This design was run with a modified .lib file in place of the original IHP SG13G2 PDK's. Gate delays, capacitances and power were changed (see the excerpt below), so these are not the results of the original IHP SG13G2. The PDK's .lef, .gds and wire RC files are unchanged.

**src/rtl/pack_signed_stream.sv**
```systemverilog
// Sequential signed LEB128 encoder: takes one N-bit two's-complement value per
// handshake and streams its minimal-length encoding, least-significant group first.
module pack_signed_stream #(
    parameter int N = 64,
    localparam int MAXB = (N + 6) / 7,
    localparam int IW = (MAXB > 1) ? $clog2(MAXB) : 1
) (
    input  logic          clk,
    input  logic          rst,
    input  logic          in_valid,
    output logic          in_ready,
    input  logic [N-1:0]  in_data,
    output logic          out_valid,
    input  logic          out_ready,
    output logic [7:0]    out_data,
    output logic          out_last,
    output logic [IW-1:0] out_idx
);
    // Shift register is widened to a whole number of groups so the top group
    // picks up sign-extension bits when N is not a multiple of 7.
    localparam int SW = MAXB * 7;

    typedef enum logic {S_IDLE, S_EMIT} state_t;

    state_t               state_q, state_d;
    logic signed [SW-1:0] sh_q, sh_d;
    logic [IW-1:0]        idx_q, idx_d;

    logic [6:0]           grp;
    logic signed [SW-1:0] rest;
    logic                 done;

    always_comb begin
        grp  = sh_q[6:0];
        rest = sh_q >>> 7;
        done = ((rest == '0) && !grp[6]) || ((rest == '1) && grp[6]);
    end

    always_comb begin
        state_d = state_q;
        sh_d    = sh_q;
        idx_d   = idx_q;
        case (state_q)
            S_IDLE: begin
                if (in_valid) begin
                    state_d = S_EMIT;
                    sh_d    = SW'($signed(in_data));
                    idx_d   = '0;
                end
            end
            S_EMIT: begin
                if (out_ready) begin
                    if (done) begin
                        state_d = S_IDLE;
                    end else begin
                        sh_d  = rest;
                        idx_d = idx_q + 1'b1;
                    end
                end
            end
            default: state_d = S_IDLE;
        endcase
    end

    always_ff @(posedge clk) begin
        if (rst) begin
            state_q <= S_IDLE;
            sh_q    <= '0;
            idx_q   <= '0;
        end else begin
            state_q <= state_d;
            sh_q    <= sh_d;
            idx_q   <= idx_d;
        end
    end

    // Outputs derive only from registered state; byte fields read as zero when idle.
    always_comb begin
        in_ready  = (state_q == S_IDLE);
        out_valid = (state_q == S_EMIT);
        out_data  = out_valid ? {~done, grp} : 8'h00;
        out_last  = out_valid && done;
        out_idx   = idx_q;
    end
endmodule
```
**config.mk**
```make
export PLATFORM = ihp-sg13g2
export DESIGN_NAME = pack_signed_stream
export DESIGN_NICKNAME = d
export VERILOG_FILES = /design/src/rtl/pack_signed_stream.sv
export SDC_FILE = /design/constraint.sdc
export NUM_CORES = 1
export LEC_CHECK = 0
export BUFFER_PORTS_ARGS = -buffer_cell sg13g2_buf_2
export CORE_MARGIN = 24
export CORE_UTILIZATION = 55
export CTS_BUF_LIST = sg13g2_buf_4
export DETAILED_ROUTE_END_ITERATION = 12
export LIB_FILES = /design/modified/sg13g2_stdcell_typ_1p20V_25C.lib
export PLACE_DENSITY = 0.88
export SYNTH_ARGS = -nofsm -noshare
export SYNTH_HDL_FRONTEND = slang
export SYNTH_SLANG_ARGS = --single-unit
export TNS_END_PERCENT = 30
```
**constraint.sdc**
```tcl
create_clock -name clk -period 2 [get_ports clk]
set_input_delay 0.2 -clock clk [delete_from_list [all_inputs] [get_ports clk]]
set_output_delay 0.2 -clock clk [all_outputs]
set_load 0.03 [all_outputs]
```
**ihp-sg13g2_excerpts/config.mk**
```make
# From ihp-sg13g2/config.mk (excerpt)
# The design's config.mk overrides what is set with ?=.
export DONT_USE_CELLS += \
sg13g2_lgcp_1 \
sg13g2_sighold \
sg13g2_slgcp_1 \
sg13g2_dfrbp_2
export MIN_ROUTING_LAYER    ?= Metal2
export MAX_ROUTING_LAYER    ?= Metal5
```
**ihp-sg13g2_excerpts/tech.lef**
```lef
# From ihp-sg13g2/lef/sg13g2_tech.lef (excerpt)
LAYER Metal1
  TYPE ROUTING ;
  DIRECTION HORIZONTAL ;
  PITCH 0.42 ;
  WIDTH 0.16 ;
END Metal1
LAYER Metal2
  TYPE ROUTING ;
  DIRECTION VERTICAL ;
  PITCH 0.48 ;
  WIDTH 0.20 ;
END Metal2
LAYER Metal3
  TYPE ROUTING ;
  DIRECTION HORIZONTAL ;
  PITCH 0.42 ;
  WIDTH 0.20 ;
END Metal3
LAYER Metal4
  TYPE ROUTING ;
  DIRECTION VERTICAL ;
  PITCH 0.48 ;
  WIDTH 0.20 ;
END Metal4
LAYER Metal5
  TYPE ROUTING ;
  DIRECTION HORIZONTAL ;
  PITCH 0.42 ;
  WIDTH 0.20 ;
END Metal5
# From ihp-sg13g2/lef/sg13g2_stdcell.lef (excerpt)
SITE CoreSite
  CLASS CORE ;
  SIZE 0.48 BY 3.78 ;
END CoreSite
```
**ihp-sg13g2_excerpts/setRC.tcl**
```tcl
# From ihp-sg13g2/setRC.tcl (excerpt)
# kohm/um and pF/um, for estimates until the routed wires are extracted.
set_layer_rc -layer Metal2 -resistance 2.53519E-03 -capacitance 1.69121E-04
set_layer_rc -layer Metal3 -resistance 1.54329E-03 -capacitance 1.82832E-04
set_layer_rc -layer Metal4 -resistance 6.31424E-04 -capacitance 1.66454E-04
set_layer_rc -layer Metal5 -resistance 6.84051E-04 -capacitance 8.57431E-05
set_wire_rc -signal -resistance 2.07259E-03 -capacitance 1.73072E-04
set_wire_rc -clock -resistance 2.48603E-03 -capacitance 1.44812E-04
```
**ihp-sg13g2_excerpts/modified/cells.lib**
```liberty
/* modified .lib (not the original values) */
/* Excerpt of the modified library that the flow read. Cells: for some kinds of gate, the type with
   the most instances after synthesis (run 1). It also covers part of the worst setup path after
   layout (run 1). Delay tables are given for some arcs of that path, cut to the rows and columns
   near its slews and loads. The other tables are samples, cut to their first index points. Other
   cells, attributes and tables are omitted. */
/* /design/modified/sg13g2_stdcell_typ_1p20V_25C.lib (modified) */
library (sg13g2_stdcell_typ_1p20V_25C) {
  delay_model : table_lookup;
  capacitive_load_unit (1,pf);
  leakage_power_unit : "1pW";
  time_unit : "1ns";
  voltage_unit : "1V";
  input_threshold_pct_fall : 50;
  input_threshold_pct_rise : 50;
  nom_voltage : 1.2;
  output_threshold_pct_fall : 50;
  output_threshold_pct_rise : 50;
  slew_lower_threshold_pct_fall : 20;
  slew_lower_threshold_pct_rise : 20;
  slew_upper_threshold_pct_fall : 80;
  slew_upper_threshold_pct_rise : 80;
  power_lut_template (POWER_7x7ds1) {
    variable_1 : input_transition_time;
    variable_2 : total_output_net_capacitance;
  }
  lu_table_template (TIMING_DELAY_7x7ds1) {
    variable_1 : input_net_transition;
    variable_2 : total_output_net_capacitance;
  }
  power_lut_template (passive_POWER_7x1ds1) {
    variable_1 : input_transition_time;
  }
  cell (sg13g2_a21oi_1) {
    area : 9.072;
    cell_leakage_power : 153.399;
    pin (Y) {
      direction : "output";
      function : "!((A1*A2)+B1)";
      max_capacitance : 0.3;
      timing () {
        related_pin : "A2";
        timing_sense : negative_unate;
        timing_type : combinational;
        cell_rise (TIMING_DELAY_7x7ds1) {
          index_1 ("0.0186, 0.0966");
          index_2 ("0.001, 0.0234");
          values ( \
            "0.0456048, 0.154754", \
            "0.0689933, 0.182299" \
          );
        }
      }
      internal_power () {
        related_pin : "B1";
        rise_power (POWER_7x7ds1) {
          index_1 ("0.0186, 0.0966, 0.174");
          index_2 ("0.001, 0.0234");
          values ( \
            "0.00282212, 0.00338519", \
            "0.00274732, 0.00307201", \
            "0.00294111, 0.00297568" \
          );
        }
      }
    }
    pin (A1) {
      direction : "input";
      capacitance : 0.00247141;
    }
    pin (A2) {
      direction : "input";
      capacitance : 0.00250058;
    }
    pin (B1) {
      direction : "input";
      capacitance : 0.0023602;
    }
  }
  cell (sg13g2_and2_1) {
    area : 9.072;
    cell_leakage_power : 315.127;
    pin (X) {
      direction : "output";
      function : "(A*B)";
      max_capacitance : 0.3;
      timing () {
        related_pin : "A";
        timing_sense : positive_unate;
        timing_type : combinational;
        cell_rise (TIMING_DELAY_7x7ds1) {
          index_1 ("0.0186, 0.0966");
          index_2 ("0.001, 0.0234, 0.039");
          values ( \
            "0.0324858, 0.0661902, 0.0876046", \
            "0.0482587, 0.0824401, 0.103817" \
          );
        }
      }
    }
    pin (A) {
      direction : "input";
      capacitance : 0.00254256;
    }
    pin (B) {
      direction : "input";
      capacitance : 0.00253612;
    }
  }
  cell (sg13g2_buf_1) {
    area : 7.2576;
    cell_leakage_power : 236.078;
    pin (X) {
      direction : "output";
      function : "A";
      max_capacitance : 0.3;
      timing () {
        related_pin : "A";
        timing_sense : positive_unate;
        timing_type : combinational;
        cell_rise (TIMING_DELAY_7x7ds1) {
          index_1 ("0.0186, 0.0966, 0.174");
          index_2 ("0.001, 0.0234, 0.039");
          values ( \
            "0.0417488, 0.0968646, 0.133468", \
            "0.0696984, 0.125352, 0.162015", \
            "0.0871819, 0.143454, 0.180048" \
          );
        }
      }
    }
    pin (A) {
      direction : "input";
      capacitance : 0.00183335;
    }
  }
  cell (sg13g2_dfrbpq_1) {
    area : 48.9888;
    cell_leakage_power : 633.04;
    pin (Q) {
      direction : "output";
      function : "IQ";
      max_capacitance : 0.3;
      timing () {
        related_pin : "CLK";
        timing_sense : non_unate;
        timing_type : rising_edge;
        cell_rise (TIMING_DELAY_7x7ds1) {
          index_1 ("0.0186, 0.0966");
          index_2 ("0.001, 0.0234, 0.039");
          values ( \
            "0.12036, 0.170598, 0.203951", \
            "0.14929, 0.199971, 0.233413" \
          );
        }
      }
    }
    pin (CLK) {
      direction : "input";
      capacitance : 0.00265889;
      internal_power () {
        rise_power (passive_POWER_7x1ds1) {
          index_1 ("0.0186, 0.0966");
          values ( \
            "0.0152446, 0.0147115" \
          );
        }
      }
    }
    pin (D) {
      direction : "input";
      capacitance : 0.00136284;
    }
    pin (RESET_B) {
      direction : "input";
      capacitance : 0.00488319;
    }
    ff (IQ,IQN) {
      clear : "RESET_B'";
      clocked_on : "CLK";
      next_state : "D";
    }
  }
  cell (sg13g2_inv_1) {
    area : 5.4432;
    cell_leakage_power : 91.9847;
    pin (Y) {
      direction : "output";
      function : "!(A)";
      max_capacitance : 0.3;
      timing () {
        related_pin : "A";
        timing_sense : negative_unate;
        timing_type : combinational;
        cell_rise (TIMING_DELAY_7x7ds1) {
          index_1 ("0.0186, 0.0966, 0.174");
          index_2 ("0.001, 0.0234, 0.039");
          values ( \
            "0.0189195, 0.0781051, 0.117886", \
            "0.0366467, 0.117189, 0.158555", \
            "0.0455026, 0.148148, 0.194338" \
          );
        }
      }
    }
    pin (A) {
      direction : "input";
      capacitance : 0.00243733;
    }
  }
  cell (sg13g2_nand3_1) {
    area : 9.072;
    cell_leakage_power : 190.935;
    pin (Y) {
      direction : "output";
      function : "!(A*B*C)";
      max_capacitance : 0.3;
      timing () {
        related_pin : "C";
        timing_sense : negative_unate;
        timing_type : combinational;
        cell_fall (TIMING_DELAY_7x7ds1) {
          index_1 ("0.0966, 0.174");
          index_2 ("0.001, 0.0234, 0.039");
          values ( \
            "0.0779193, 0.210337, 0.29816", \
            "0.0938957, 0.235172, 0.324151" \
          );
        }
      }
      internal_power () {
        related_pin : "C";
        rise_power (POWER_7x7ds1) {
          index_1 ("0.0186, 0.0966, 0.174");
          index_2 ("0.001, 0.0234");
          values ( \
            "0.00230509, 0.00231677", \
            "0.002097, 0.00221219", \
            "0.0021557, 0.00215691" \
          );
        }
      }
    }
    pin (A) {
      direction : "input";
      capacitance : 0.0024766;
    }
    pin (B) {
      direction : "input";
      capacitance : 0.00258816;
    }
    pin (C) {
      direction : "input";
      capacitance : 0.00256209;
    }
  }
  cell (sg13g2_nor4_1) {
    area : 10.8864;
    cell_leakage_power : 201.519;
    pin (Y) {
      direction : "output";
      function : "!(A+B+C+D)";
      max_capacitance : 0.3;
      timing () {
        related_pin : "A";
        timing_sense : negative_unate;
        timing_type : combinational;
        cell_rise (TIMING_DELAY_7x7ds1) {
          index_1 ("0.0186, 0.0966");
          index_2 ("0.001, 0.0234");
          values ( \
            "0.0602524, 0.198953", \
            "0.0734037, 0.21251" \
          );
        }
      }
    }
    pin (A) {
      direction : "input";
      capacitance : 0.00253874;
    }
    pin (B) {
      direction : "input";
      capacitance : 0.00255255;
    }
    pin (C) {
      direction : "input";
      capacitance : 0.00252648;
    }
    pin (D) {
      direction : "input";
      capacitance : 0.0024077;
    }
  }
  cell (sg13g2_o21ai_1) {
    area : 9.072;
    cell_leakage_power : 329.264;
    pin (Y) {
      direction : "output";
      function : "!((A1+A2)*B1)";
      max_capacitance : 0.3;
      timing () {
        related_pin : "A1";
        timing_sense : negative_unate;
        timing_type : combinational;
        cell_rise (TIMING_DELAY_7x7ds1) {
          index_1 ("0.0186, 0.0966, 0.174");
          index_2 ("0.001, 0.0234, 0.039");
          values ( \
            "0.0487943, 0.163248, 0.241618", \
            "0.0696043, 0.186903, 0.265481", \
            "0.0831353, 0.207148, 0.286013" \
          );
        }
      }
    }
    pin (A1) {
      direction : "input";
      capacitance : 0.00262981;
    }
    pin (A2) {
      direction : "input";
      capacitance : 0.00260567;
    }
    pin (B1) {
      direction : "input";
      capacitance : 0.00250351;
    }
  }
  cell (sg13g2_or4_1) {
    area : 14.5152;
    cell_leakage_power : 258.147;
    pin (X) {
      direction : "output";
      function : "(A+B+C+D)";
      max_capacitance : 0.3;
      timing () {
        related_pin : "A";
        timing_sense : positive_unate;
        timing_type : combinational;
        cell_rise (TIMING_DELAY_7x7ds1) {
          index_1 ("0.0186, 0.0966, 0.174");
          index_2 ("0.001, 0.0234, 0.039");
          values ( \
            "0.048636, 0.0987775, 0.130591", \
            "0.0796536, 0.129685, 0.161509", \
            "0.101087, 0.152008, 0.183716" \
          );
        }
      }
    }
    pin (A) {
      direction : "input";
      capacitance : 0.00170798;
    }
    pin (B) {
      direction : "input";
      capacitance : 0.00164812;
    }
    pin (C) {
      direction : "input";
      capacitance : 0.0016265;
    }
    pin (D) {
      direction : "input";
      capacitance : 0.00157231;
    }
  }
  cell (sg13g2_tiehi) {
    area : 7.2576;
    cell_leakage_power : 95.8091;
    pin (L_HI) {
      direction : "output";
      function : "1";
    }
  }
}
```
# results with the modified .lib
# == Yosys cells after proc, flatten, opt, wreduce, memory -nomap -nowiden ==
# Cells that the tools add are included.
# word_totals
ff_bits,75
in_bits,68
output_inout_bits,15
# op_classes
n_addsub,1
n_eq_ne,4
muxes,13
bitwise_logic,2
n_reduce_logical,8
# ops
cell,n
70-bit case mux with 2 select lines,1
69-bit two-way mux,2
70-bit == test (second input constant),1
70-bit zero test,1
70-bit two-way mux,1
4-bit two-way mux,3
8-bit two-way mux,1
4-bit case mux with 2 select lines,1
2-bit != test (second input constant),3
4-bit by 1-bit adder with 4-bit output (second input constant),1
1-bit logical AND,3
1-bit two-way mux,3
3-bit AND reduction,1
1-bit inverter,2
1-bit case mux with 2 select lines,1
2-bit AND reduction,1
1-bit zero test,1
1-bit logical OR,1

# == Logic depth before layout (Yosys ltp) ==
# Gate-level depths: netlist (run 1).
# depth
depth_word,6
ltp_mapped,9

# == Worst setup path after synthesis (run 1) ==
# No wires, ideal clock.
# synth_path
path_kind,flip-flop to flip-flop
from,register sh_q[67]
to,"register idx_q[0], in the netlist out_idx[0]"
t_arrival_ns,0.845
slack_ns,1.061
path_stages_with_launch,10
n_path_buf,3
path_cell_list,dfrbpq_1 > buf_8 > nor4_1 > nand4_1 > or4_1 > nand3_1 > buf_8 > buf_8 > nand3_1 > a21oi_1
# synth_between
elab_chain_len,5
elab_cells_between_ends,7
# synth_rtl
item,line_no,rtl
from (decl),26,"logic signed [SW-1:0] sh_q, sh_d;"
from (signal assigned),68,sh_q <= '0;
from (signal assigned),72,sh_q <= sh_d;
70-bit == test or 70-bit zero test (tied branches),36,done = ((rest == '0) && !grp[6]) || ((rest == '1) && grp[6]);
1-bit logical AND,36,
1-bit logical OR (*),36,
2-bit != test (no source line) (*),n/a,
3-bit AND reduction (no source line) (*),n/a,
to (signal assigned),73,idx_q <= idx_d;
to (decl),27,"logic [IW-1:0] idx_q, idx_d;"
# Mark *: on every way between the ends. The rest lies on a longest branch, timed or not.
# A chain may end at the register's enable or synchronous reset.

# == Final worst setup path (run 1) ==
# layout_path
from,register sh_q[49]
to,register sh_q[16]
# layout_between
elab_chain_len,5
elab_cells_between_ends,7
# layout_rtl
item,line_no
70-bit == test or 70-bit zero test (tied branches),36
1-bit logical AND,36
1-bit logical OR (*),36
2-bit != test (no source line) (*),n/a
3-bit AND reduction (no source line) (*),n/a
# Marks and branches as above.

# == Use of the excerpt's cells after synthesis (run 1) ==
# synth_cell_usage
cell_type,n,area_um2
nand3_1,71,644.1
dfrbpq_1,70,3429.2
a21oi_1,69,626.0
buf_1,24,174.2
nor4_1,19,206.8
and2_1,9,81.6
inv_1,7,38.1
or4_1,1,14.5
o21ai_1,1,9.1
tiehi,1,7.3
other types (11),118,1323.9
total,390,6554.8

# == Slew, load and delay along the final worst setup path (run 1) ==
# Extracted parasitics: loads include the wires, and delays are computed at the effective capacitance, not at the whole load.
# layout_path_start
path_kind,flip-flop to flip-flop
launch_clock_arrival_ns,0.2252
# layout_arcs
cell_type,arc,edge_in_out,input_wire_delay_ns,in_slew_ns,load_cap_pF,arc_delay_ns,out_arrival_ns
dfrbpq_1,CLK -> Q,rise -> rise,0.0000,0.0323,0.0227,0.1739,0.3991
nand4_1,D -> Y,rise -> fall,0.0004,0.0761,0.0035,0.1146,0.5141
nor4_1,A -> Y,fall -> rise,0.0000,0.0760,0.0111,0.1325,0.6467
nand4_1,D -> Y,rise -> fall,0.0002,0.1241,0.0124,0.1954,0.8422
nand3_1,B -> Y,fall -> rise,0.0001,0.1633,0.0218,0.1500,0.9923
buf_1,A -> X,rise -> rise,0.0002,0.1211,0.0232,0.1305,1.1230
buf_1,A -> X,rise -> rise,0.0003,0.0853,0.0324,0.1421,1.2654
buf_1,A -> X,rise -> rise,0.0002,0.1159,0.0319,0.1495,1.4151
nand3_1,C -> Y,rise -> fall,0.0006,0.1142,0.0073,0.1194,1.5351
a21oi_1,A2 -> Y,fall -> rise,0.0001,0.0843,0.0070,0.0956,1.6308
# layout_path_end
t_arrival_ns,1.6309
t_required_ns,2.1238
slack_ns,0.4930

# results with the modified .lib
==> reports/results.ini, run 1 <==
[global_routing]
grt_pass1_wl_mm=25.2
grt_overflow=0
grt_pass1_vias=3781
grt_use_total_pct=9.18
grt_max_degree=17
grt_antenna_before_repair=0

[detailed_routing]
viasPerCell=6.54
vias=3812
antenna_left=0
drt_wl_total_mm=16.3
drc_errors=0
drt_iter0_drc=314
first_pass_iters=5
wl_per_cell_um=28.0

[setup_path]
cp.arrival_ns=1.63
cp.required_ns=2.12
worst-setup-path-type=reg2reg
cp-start-kind=flop
endpoint_kind=flop
crit_fanout=8

[clock_tree]
cts_root_buffer=buf_4
clkSinkCount=70
clk_pin_slew_ns=0.03
htreeDepth=4
cts_tree=built
clkLatencyLatePin_ns=0.23
max-clock-path-buffers=2
cts_setup_buffers=0
cts-hold-fix-buffers=0
cts-resized-gates=0
cts_buffers=17

[sta]
maxSlewViolCount=0
clock_skew_ns=0.00790
fin_crit_sh_pct=75.4
fin_crit_ns=1.51
setup_viol=0
fin_ws_ns=0.493
tightest_slew_ns=0.304
maxSlewHeadroom_pct=87.9
rsz0062_at_grt=no
timing.fmax_ghz=0.664
drv_fanout=1
hold_viol_final=0
fin_setup_tns_ns=0

[pwr]
peakVddDrop_uv=4190
p_leak_nw=417
power_density_nw_per_um2=487
p_total_mw=3.98

[yosys]
synth_top_area_cell=dfrbpq_1
synth_top_area_share_pct=52.3
synth.ff_latch_count=70
synth_area_um2=6560
synth_area_leaders=dfrbpq_1 52%, a22oi_1 11%, nand3_1 9.8%, a21oi_1 9.5%, nor4_1 3.2%
yosys_warnings=1
synth_cells=390
seq_area_frac_synth_pct=52.3
netlist-cell-type-count=21
avgSynthCellArea_um2=16.8

[place]
placed_area_um2=7780
gp_congestion=0.532
dp_slack_ns=0.544
detailed_place_hpwl_mm=13.1
io_buffers=82

[run_status]
violations=fanout limit
status=finished with violations

[floorplanning]
rows=28
die_h_um=157
die_area_um2=24700
die_w_um=157
core_um2=11500
taps=0
io_pins=83
initial_core_util_pct=56.9

[flow_run]
max-cap-violations=0

[finish]
antennaDiodeCount=0
nNetsFinal=643
drive_above_1_share_pct=18.7
fillCellCount=559
final_cell_area_um2=8180
syn2layout_area_growth_pct=24.7

[hold_path]
hp-class=in2reg

critical path, stage by stage, from the launching register on:
cell      delay (ns)
dfrbpq_1        0.17
nand4_1         0.11
nor4_1          0.13
nand4_1         0.20
nand3_1         0.15
buf_1           0.13
buf_1           0.14
buf_1           0.15
nand3_1         0.12
a21oi_1         0.10
routing by layer:
layer	GRT usage [%]	vias up	wire length, um
Metal2	23.3	1749	8100
Metal3	14.3	190	7280
Metal4	0.261	2	904
Metal1	-	1871	-
Metal5	0	-	15
cell type report:
class	instances	area (um2)	share of cell area [%]
Clock buffer	27	392	4.79
Inverter	7	38.1	0.466
Multi-Input combinational cell	274	2680	32.8
Sequential cell	70	3430	41.9
Tie cell	70	508	6.21
Timing Repair Buffer	135	1130	13.8
worst paths after layout:
check	startpoint	endpoint	slack [ns]	depth (start not counted)
hold / removal	rst	sh_q[5]	0.11	2
hold reg to reg	sh_q[3]	sh_q[3]	0.24	2
setup / recovery	sh_q[49]	sh_q[16]	0.49	9
setup reg to reg	sh_q[49]	sh_q[16]	0.49	9
cells in the mapped netlist:
cell type and number:
a21oi_1 69, a221oi_1 3, a22oi_1 64, and2_1 9
and3_1 1, and4_1 1, buf_1 24, buf_2 7
buf_8 7, dfrbpq_1 70, inv_1 7, nand2_1 6
nand2b_1 2, nand3_1 71, nand4_1 18, nor2_1 5
nor3_1 4, nor4_1 19, o21ai_1 1, or4_1 1
tiehi 1
cell families (layout without fill, tap and decap cells):
| logic type | Yosys count | in the layout | synth area share, % |
|---|---|---|---|
| flops | 70 | 70 | 52.3 |
| other cells | 1 | 70 | 0.111 |
| simple gates | 137 | 137 | 19.9 |
| buf+inv | 45 | 169 | 6.73 |
| compound gates | 137 | 137 | 20.9 |
per-stage QoR:
step / hold slack, ns / util (%) / std cells
final: 0.114 / 70.9 / 583
after global routing: 0.0956 / 70.9 / 583
after CTS: 0.101 / 70.9 / 583
after detailed placement: 0.230 / 67.5 / 556
after global placement: 0.222 / 67.5 / 556
after floorplan: 0.217 / - / 459
registers in the layout (all words and copies together) (netlist names):
name	count
sh_q	65
out_idx	4
out_valid	1
where the power goes:
part | internal, mW | switching [mW]
logic | 0.134 | 0.165
clock network | 0.542 | 0.326
registers | 2.76 | 0.0565
total | 3.44 | 0.548
cells in the final DEF, fill, tap and decap left out, types with 6 or more instances in the layout:
cell type  netlist  routed
dfrbpq_1        70      70
and2_1           9       9
a22oi_1         64      64
nand2_1          6       6
buf_2            7      82
nand3_1         71      71
nand4_1         18      18
buf_4            0      27
tiehi            1      70
nor4_1          19      19
a21oi_1         69      69
inv_1            7       7
buf_1           24      53
Power figures use the tool's default switching activity.
==> inputs of run 2 (changes only) <==
--- a/config.mk
+++ b/config.mk
@@ -7,11 +7,11 @@
 export LEC_CHECK = 0
 export BUFFER_PORTS_ARGS = -buffer_cell sg13g2_buf_2
 export CORE_MARGIN = 24
-export CORE_UTILIZATION = 55
+export CORE_UTILIZATION = 51
 export CTS_BUF_LIST = sg13g2_buf_4
 export DETAILED_ROUTE_END_ITERATION = 12
 export LIB_FILES = /design/modified/sg13g2_stdcell_typ_1p20V_25C.lib
-export PLACE_DENSITY = 0.88
+export PLACE_DENSITY = 0.86
 export SYNTH_ARGS = -nofsm -noshare
 export SYNTH_HDL_FRONTEND = slang
 export SYNTH_SLANG_ARGS = --single-unit
==> constraint.sdc (replaced) <==
create_clock -name clk -period 1.25 [get_ports clk]
set_input_delay 0.125 -clock clk [delete_from_list [all_inputs] [get_ports clk]]
set_output_delay 0.125 -clock clk [all_outputs]
set_load 0.03 [all_outputs]
# results with the modified .lib
==> run 2 against run 1 <==
  * The run still ends with fanout limit unresolved
  * Routed wire length about the same
  * First-iteration DRC count up 31%
  * Final area up 2.3%
  * Clock power up 60%
  * Setup slack worse by 0.43 ns
  * Clock skew down 0.0015 ns
  * Sequential share of layout area down 0.96 points
  * Total power up 61%
  * Non-clock buffer count up 14
  * Sequential cell count unchanged
  * Via count up 0.58%
  * Largest cell class unchanged
  * Largest power group unchanged
==> reports/results.ini, run 2 (synthesis results as in run 1) <==
[flow_run]
max-cap-violations=0  ; unchanged

[floorplanning]
io_pins=83  ; unchanged
taps=0  ; unchanged
initial_core_util_pct=52.8  ; -4.1 points
die_h_um=161  ; +2.7%
die_area_um2=26000  ; +5.4%
core_um2=12400  ; +7.7%
rows=29  ; +3.6%
die_w_um=161  ; +2.7%

[global_routing]
grt_use_total_pct=8.48  ; -0.70 points
grt_pass1_wl_mm=24.9  ; -1.4%
grt_overflow=0  ; unchanged
grt_pass1_vias=3728  ; -1.4%
grt_max_degree=17  ; unchanged
grt_antenna_before_repair=0  ; unchanged

[detailed_routing]
drt_iter0_drc=412  ; +31%
first_pass_iters=4  ; -1
vias=3834  ; +0.58%
viasPerCell=6.42  ; -1.8%
drc_errors=0  ; unchanged
antenna_left=0  ; unchanged
wl_per_cell_um=27.3  ; -2.4%
drt_wl_total_mm=16.3  ; about the same

[pwr]
p_sw_share_pct=13.8  ; +0.053 points
p_leak_nw=489  ; +17%
p_switching_mw=0.883  ; +61%
p_total_mw=6.40  ; +61%
power_frac_comb_pct=7.9  ; +0.4 points
power_density_nw_per_um2=765  ; +57%
p_clk_share_pct=21.7  ; about the same
peakVddDrop_uv=13600  ; +220%
internal_power_mw=5.52  ; +61%
p_seq_share_pct=70.4  ; -0.3 points

[setup_path]
worstRegToRegCells=8  ; -1
regToRegSetupSlack_ns=0.07  ; -0.43 ns
r2r-start=sh_q[41]
crit_end=sh_q[56]
crit_start=sh_q[41]
cp-start-kind=flop
reg2reg_to=sh_q[56]
cp.required_ns=1.38  ; -0.74 ns
endpoint_kind=flop
worst-setup-path-type=reg2reg
crit_fanout=7  ; -1
cp.arrival_ns=1.31  ; -0.32 ns

[finish]
final_cell_mix=91 x buf_2, 71 x nand3_1, 70 x dfrbpq_1, 70 x tiehi, 69 x a21oi_1
regArea_um2=3430  ; unchanged
fillCellCount=617  ; +10%
top_register=sh_q
largest_register_ffs=65  ; unchanged
final_common_cell=buf_2
antennaDiodeCount=0  ; unchanged
drive_above_1_share_pct=20.9  ; +2.2 points
multi_input_area_um2=2750  ; +2.4%
post-route-util_pct=67.4  ; -3.5 points
syn2layout_area_growth_pct=27.6
nNetsFinal=657  ; +2.2%

[clock_tree]
clkSinkCount=70  ; unchanged
cts-hold-fix-buffers=0  ; unchanged
max-clock-path-buffers=2  ; unchanged
cts_tree=built
cts_root_buffer=buf_4
cts_buffers=17  ; unchanged
clkLatencyLatePin_ns=0.23  ; about the same
clk_pin_slew_ns=0.04  ; about the same
htreeDepth=4  ; unchanged

[place]
io_buffers=82  ; unchanged
dp_slack_ns=0.0162  ; -0.527 ns
detailed_place_hpwl_mm=13.1  ; about the same
gp_congestion=0.549  ; +3.3%

[sta]
tightest_slew_ns=0.209  ; -0.0943 ns
fin_ws_ns=0.0676  ; -0.425 ns
maxSlewHeadroom_pct=91.6  ; +3.8 points
hold_viol_final=0  ; unchanged
maxSlewViolCount=0  ; unchanged
timing.fmax_ghz=0.846  ; +27%
clock_skew_ns=0.00643  ; -0.00147 ns
setup_viol=0  ; unchanged
fin_crit_sh_pct=94.6  ; +19 points
drv_fanout=1  ; unchanged
fin_crit_ns=1.18  ; -0.325 ns
fin_setup_tns_ns=0  ; unchanged
rsz0062_at_grt=no
hold_ws_ns=0.0237  ; -0.0906 ns

[run_status]
status=finished with violations
violations=fanout limit

[hold_path]
hp-class=in2reg

-- run 2: cell types whose count changed in the layout (fill, tap and decap cells not counted), sizes merged --
cell	change
buf	+14
-- run 2: timing repair --
item                       4_1_cts  5_1_grt
setup buffers                    0        6
setup endpoints to repair        0       54
gates resized for setup          0       11
-- run 2: final cells by class --
cell class / instances / share of cell area (%)
Multi-Input combinational cell: 274 / 32.8
Inverter: 7 / 0.455
Tie cell: 70 / 6.07
Clock buffer: 27 / 4.68
Timing Repair Buffer: 149 / 15.0
Sequential cell: 70 / 41.0
-- run 2: metrics by stage --
| step | instance area (um2) | cells |
|---|---|---|
| floorplan | 7060 | 459 |
| global placement | 7850 | 564 |
| detailed placement | 7850 | 564 |
| CTS | 8240 | 591 |
| global route | 8370 | 597 |
| finish | 8370 | 597 |
-- run 2: critical path: stages, from the launching register on --
cell and delay [ns]:
dfrbpq_1 0.16, nor4_1 0.11, nand4_1 0.16, or4_1 0.18, nand3_1 0.08, buf_2 0.11, buf_1 0.11, nand3_1 0.10
a21oi_1 0.07
-- run 2: worst min-delay path by stage --
stage | startpoint | endpoint | slack (ns) | depth (start not counted)
2_1_floorplan | in_data[63] | sh_q[69] | 0.21 | 2
3_3_place_gp | sh_q[1] | sh_q[1] | 0.22 | 2
3_5_place_dp | sh_q[1] | sh_q[1] | 0.23 | 2
4_1_cts | rst | sh_q[1] | 0.02 | 2
5_1_grt | rst | sh_q[1] | -0.002 | 2
6_report | rst | sh_q[1] | 0.02 | 2
-- run 2: per-layer routing --
layer / global-route usage, % / vias up / routed length, um
Metal5: 0 / - / 11
Metal4: 0.519 / 4 / 1250
Metal3: 12.9 / 220 / 7090
Metal2: 21.6 / 1709 / 7930
Metal1: - / 1901 / -
-- run 2: power groups by stage --
stage | sequential, mW | combinational [mW] | clock (mW)
final | 4.50 | 0.507 | 1.39
after global routing | 4.51 | 0.561 | 1.50
after CTS | 4.50 | 0.479 | 1.41
after detailed placement | 4.54 | 0.476 | 0
after global placement | 4.54 | 0.463 | 0
after floorplan | 4.51 | 0.308 | 0
==> inputs of run 3 (changes only) <==
--- a/config.mk
+++ b/config.mk
@@ -12,6 +12,7 @@
 export DETAILED_ROUTE_END_ITERATION = 12
 export LIB_FILES = /design/modified/sg13g2_stdcell_typ_1p20V_25C.lib
 export PLACE_DENSITY = 0.86
+export REMOVE_ABC_BUFFERS = 1
 export SYNTH_ARGS = -nofsm -noshare
 export SYNTH_HDL_FRONTEND = slang
 export SYNTH_SLANG_ARGS = --single-unit
==> constraint.sdc (replaced) <==
create_clock -name clk -period 1.25 [get_ports clk]
set_input_delay 0.1875 -clock clk [delete_from_list [all_inputs] [get_ports clk]]
set_output_delay 0.1875 -clock clk [all_outputs]
set_load 0.03 [all_outputs]
# results with the modified .lib
==> run 3 against run 2 <==
  * The run still ends with fanout limit unresolved
  * Global-route usage rose by 0.34 points
  * Worst hold slack improved by 0.097 ns
  * First-iteration DRC count fell by 5.8%
  * Critical path type unchanged
==> reports/results.ini, run 3 (synthesis results as in run 1) <==
[run_status]
status=finished with violations
violations=fanout limit

[detailed_routing]
first_pass_iters=4  ; unchanged
drt_wl_total_mm=17.0  ; +4.4%
vias=3978  ; +3.8%
viasPerCell=6.59  ; +2.6%
drt_iter0_drc=388  ; -5.8%
wl_per_cell_um=28.1  ; +3.2%
antenna_left=0  ; unchanged
drc_errors=0  ; unchanged

[place]
detailed_place_hpwl_mm=13.6  ; +4.0%
placed_area_um2=7920  ; +0.88%
io_buffers=82  ; unchanged
gp_congestion=0.536  ; -2.4%

[clock_tree]
cts_tree=built
htreeDepth=4  ; unchanged
clk_pin_slew_ns=0.03  ; about the same
cts_root_buffer=buf_4
cts-hold-fix-buffers=0  ; unchanged
clkLatencyLatePin_ns=0.22  ; about the same
max-clock-path-buffers=2  ; unchanged
cts_buffers=17  ; unchanged
clkSinkCount=70  ; unchanged

[sta]
fin_setup_tns_ns=0  ; unchanged
fin_crit_ns=1.17  ; -0.00989 ns
maxSlewHeadroom_pct=91.7  ; +0.10 points
fin_crit_sh_pct=93.8  ; -0.79 points
clock_skew_ns=0.00691  ; +0.000478 ns
timing.fmax_ghz=0.853  ; +0.84%
hold_viol_final=0  ; unchanged
drv_fanout=1  ; unchanged
maxSlewViolCount=0  ; unchanged
setup_viol=0  ; unchanged
tightest_slew_ns=0.207  ; -0.00252 ns
rsz0062_at_grt=yes

[floorplanning]
core_um2=12400  ; unchanged
die_h_um=161  ; unchanged
die_area_um2=26000  ; unchanged
taps=0  ; unchanged
io_pins=83  ; unchanged
rows=29  ; unchanged
die_w_um=161  ; unchanged
initial_core_util_pct=52.8  ; unchanged

[finish]
nNetsFinal=664  ; +1.1%
antennaDiodeCount=0  ; unchanged
drive_above_1_share_pct=22.8  ; +1.9 points
final_common_cell=buf_2
post-route-util_pct=68.3  ; +0.94 points
top_register=sh_q
syn2layout_area_growth_pct=29.4
fillCellCount=596  ; -3.4%
final_cell_area_um2=8480  ; +1.4%
final_cell_mix=95 x buf_2, 71 x nand3_1, 70 x tiehi
largest_register_ffs=65  ; unchanged

[setup_path]
crit_fanout=8  ; +1
regToRegSetupSlack_ns=0.08  ; about the same
crit_start=sh_q[54]
worstRegToRegCells=9  ; +1
reg2reg_to=sh_q[33]
cp-start-kind=flop
cp.required_ns=1.37  ; about the same
endpoint_kind=flop
worst-setup-path-type=reg2reg
cp.arrival_ns=1.29  ; -0.02 ns
r2r-start=sh_q[54]

[hold_path]
min_path_cells=2  ; unchanged
hp-class=in2reg
whs_endpoint=sh_q[62]
hp-start=rst

[global_routing]
grt_antenna_before_repair=0  ; unchanged
grt-busiest-layer=Metal2
use_metal3_pct=12.6  ; -0.21 points
grt_use_metal2_pct=23.9  ; +2.3 points
grtUsagemetal4_pct=0.0519  ; -0.47 points
grt_max_degree=17  ; unchanged
grt_pass1_vias=3781  ; +1.4%
grt_pass1_wl_mm=25.9  ; +4.1%
grt_overflow=0  ; unchanged
grt_use_total_pct=8.81  ; +0.34 points

[pwr]
p_total_mw=6.41  ; +0.16%
p_leak_nw=487  ; -0.49%
power_density_nw_per_um2=756  ; -1.2%
peakVddDrop_uv=8940  ; -34%

[flow_run]
max-cap-violations=0  ; unchanged

## run 3: changes by cell type in the layout (fill, tap and decap cells not counted)
cell,delta
buf_1,+2
buf_2,+4
buf_4,+1
dfrbpq_1,-4
dfrbpq_2,+4
nor4_1,-4
nor4_2,+4
## run 3: how the worst max path moves through the flow
| stage | slack [ns] | to | cells after the start |
|---|---|---|---|
| floorplan | -0.65 | sh_q[67] | 4 |
| finish | 0.08 | sh_q[33] | 9 |
| global placement | 0.11 | sh_q[28] | 9 |
| detailed placement | 0.02 | sh_q[49] | 9 |
| global route | -0.004 | out_last | 8 |
| CTS | 0.03 | out_last | 7 |
## run 3: final cells by class
cell class / instances / area [um2] / share of cell area [%]
Inverter: 7 / 38.1 / 0.449
Timing Repair Buffer: 156 / 1320 / 15.6
Tie cell: 70 / 508 / 5.99
Multi-Input combinational cell: 274 / 2790 / 32.9
Clock buffer: 27 / 392 / 4.62
Sequential cell: 70 / 3440 / 40.5
## run 3: layer usage
| metal | share of wire, % | vias up | routed length, um |
|---|---|---|---|
| Metal1 | - | 1919 | - |
| Metal2 | 52 | 1812 | 8810 |
| Metal3 | 41 | 244 | 6940 |
| Metal4 | 7.2 | 3 | 1220 |
| Metal5 | 0.15 | - | 25 |
## run 3: timing repair
item	in CTS	in global routing
endpoints found under the setup margin	1	61
cloned	0	0
resized for setup	1	25
setup buffers	0	3
pin swaps	0	6
hold endpoints to repair	0	0
## run 3: worst max-delay path, stage by stage (launching register included)
cell and delay [ns]:
dfrbpq_1 0.14, buf_1 0.08, nand4_1 0.13, nor4_2 0.09, nand4_1 0.15, nand3_1 0.08, buf_2 0.10, buf_1 0.10
nand3_1 0.11, a21oi_1 0.09
## run 3: metrics by stage
stage                     hold WS [ns]  std cells  setup slack [ns]
after floorplan                  0.213        421            -0.653
after global placement           0.225        574             0.113
after detailed placement         0.232        574            0.0200
after CTS                        0.105        601            0.0303
after global routing             0.104        604          -0.00424
final                            0.121        604            0.0775
## run 3: report_power, final
| group | switching (mW) | internal, mW |
|---|---|---|
| clock | 0.505 | 0.867 |
| combinational | 0.287 | 0.242 |
| sequential | 0.0883 | 4.42 |
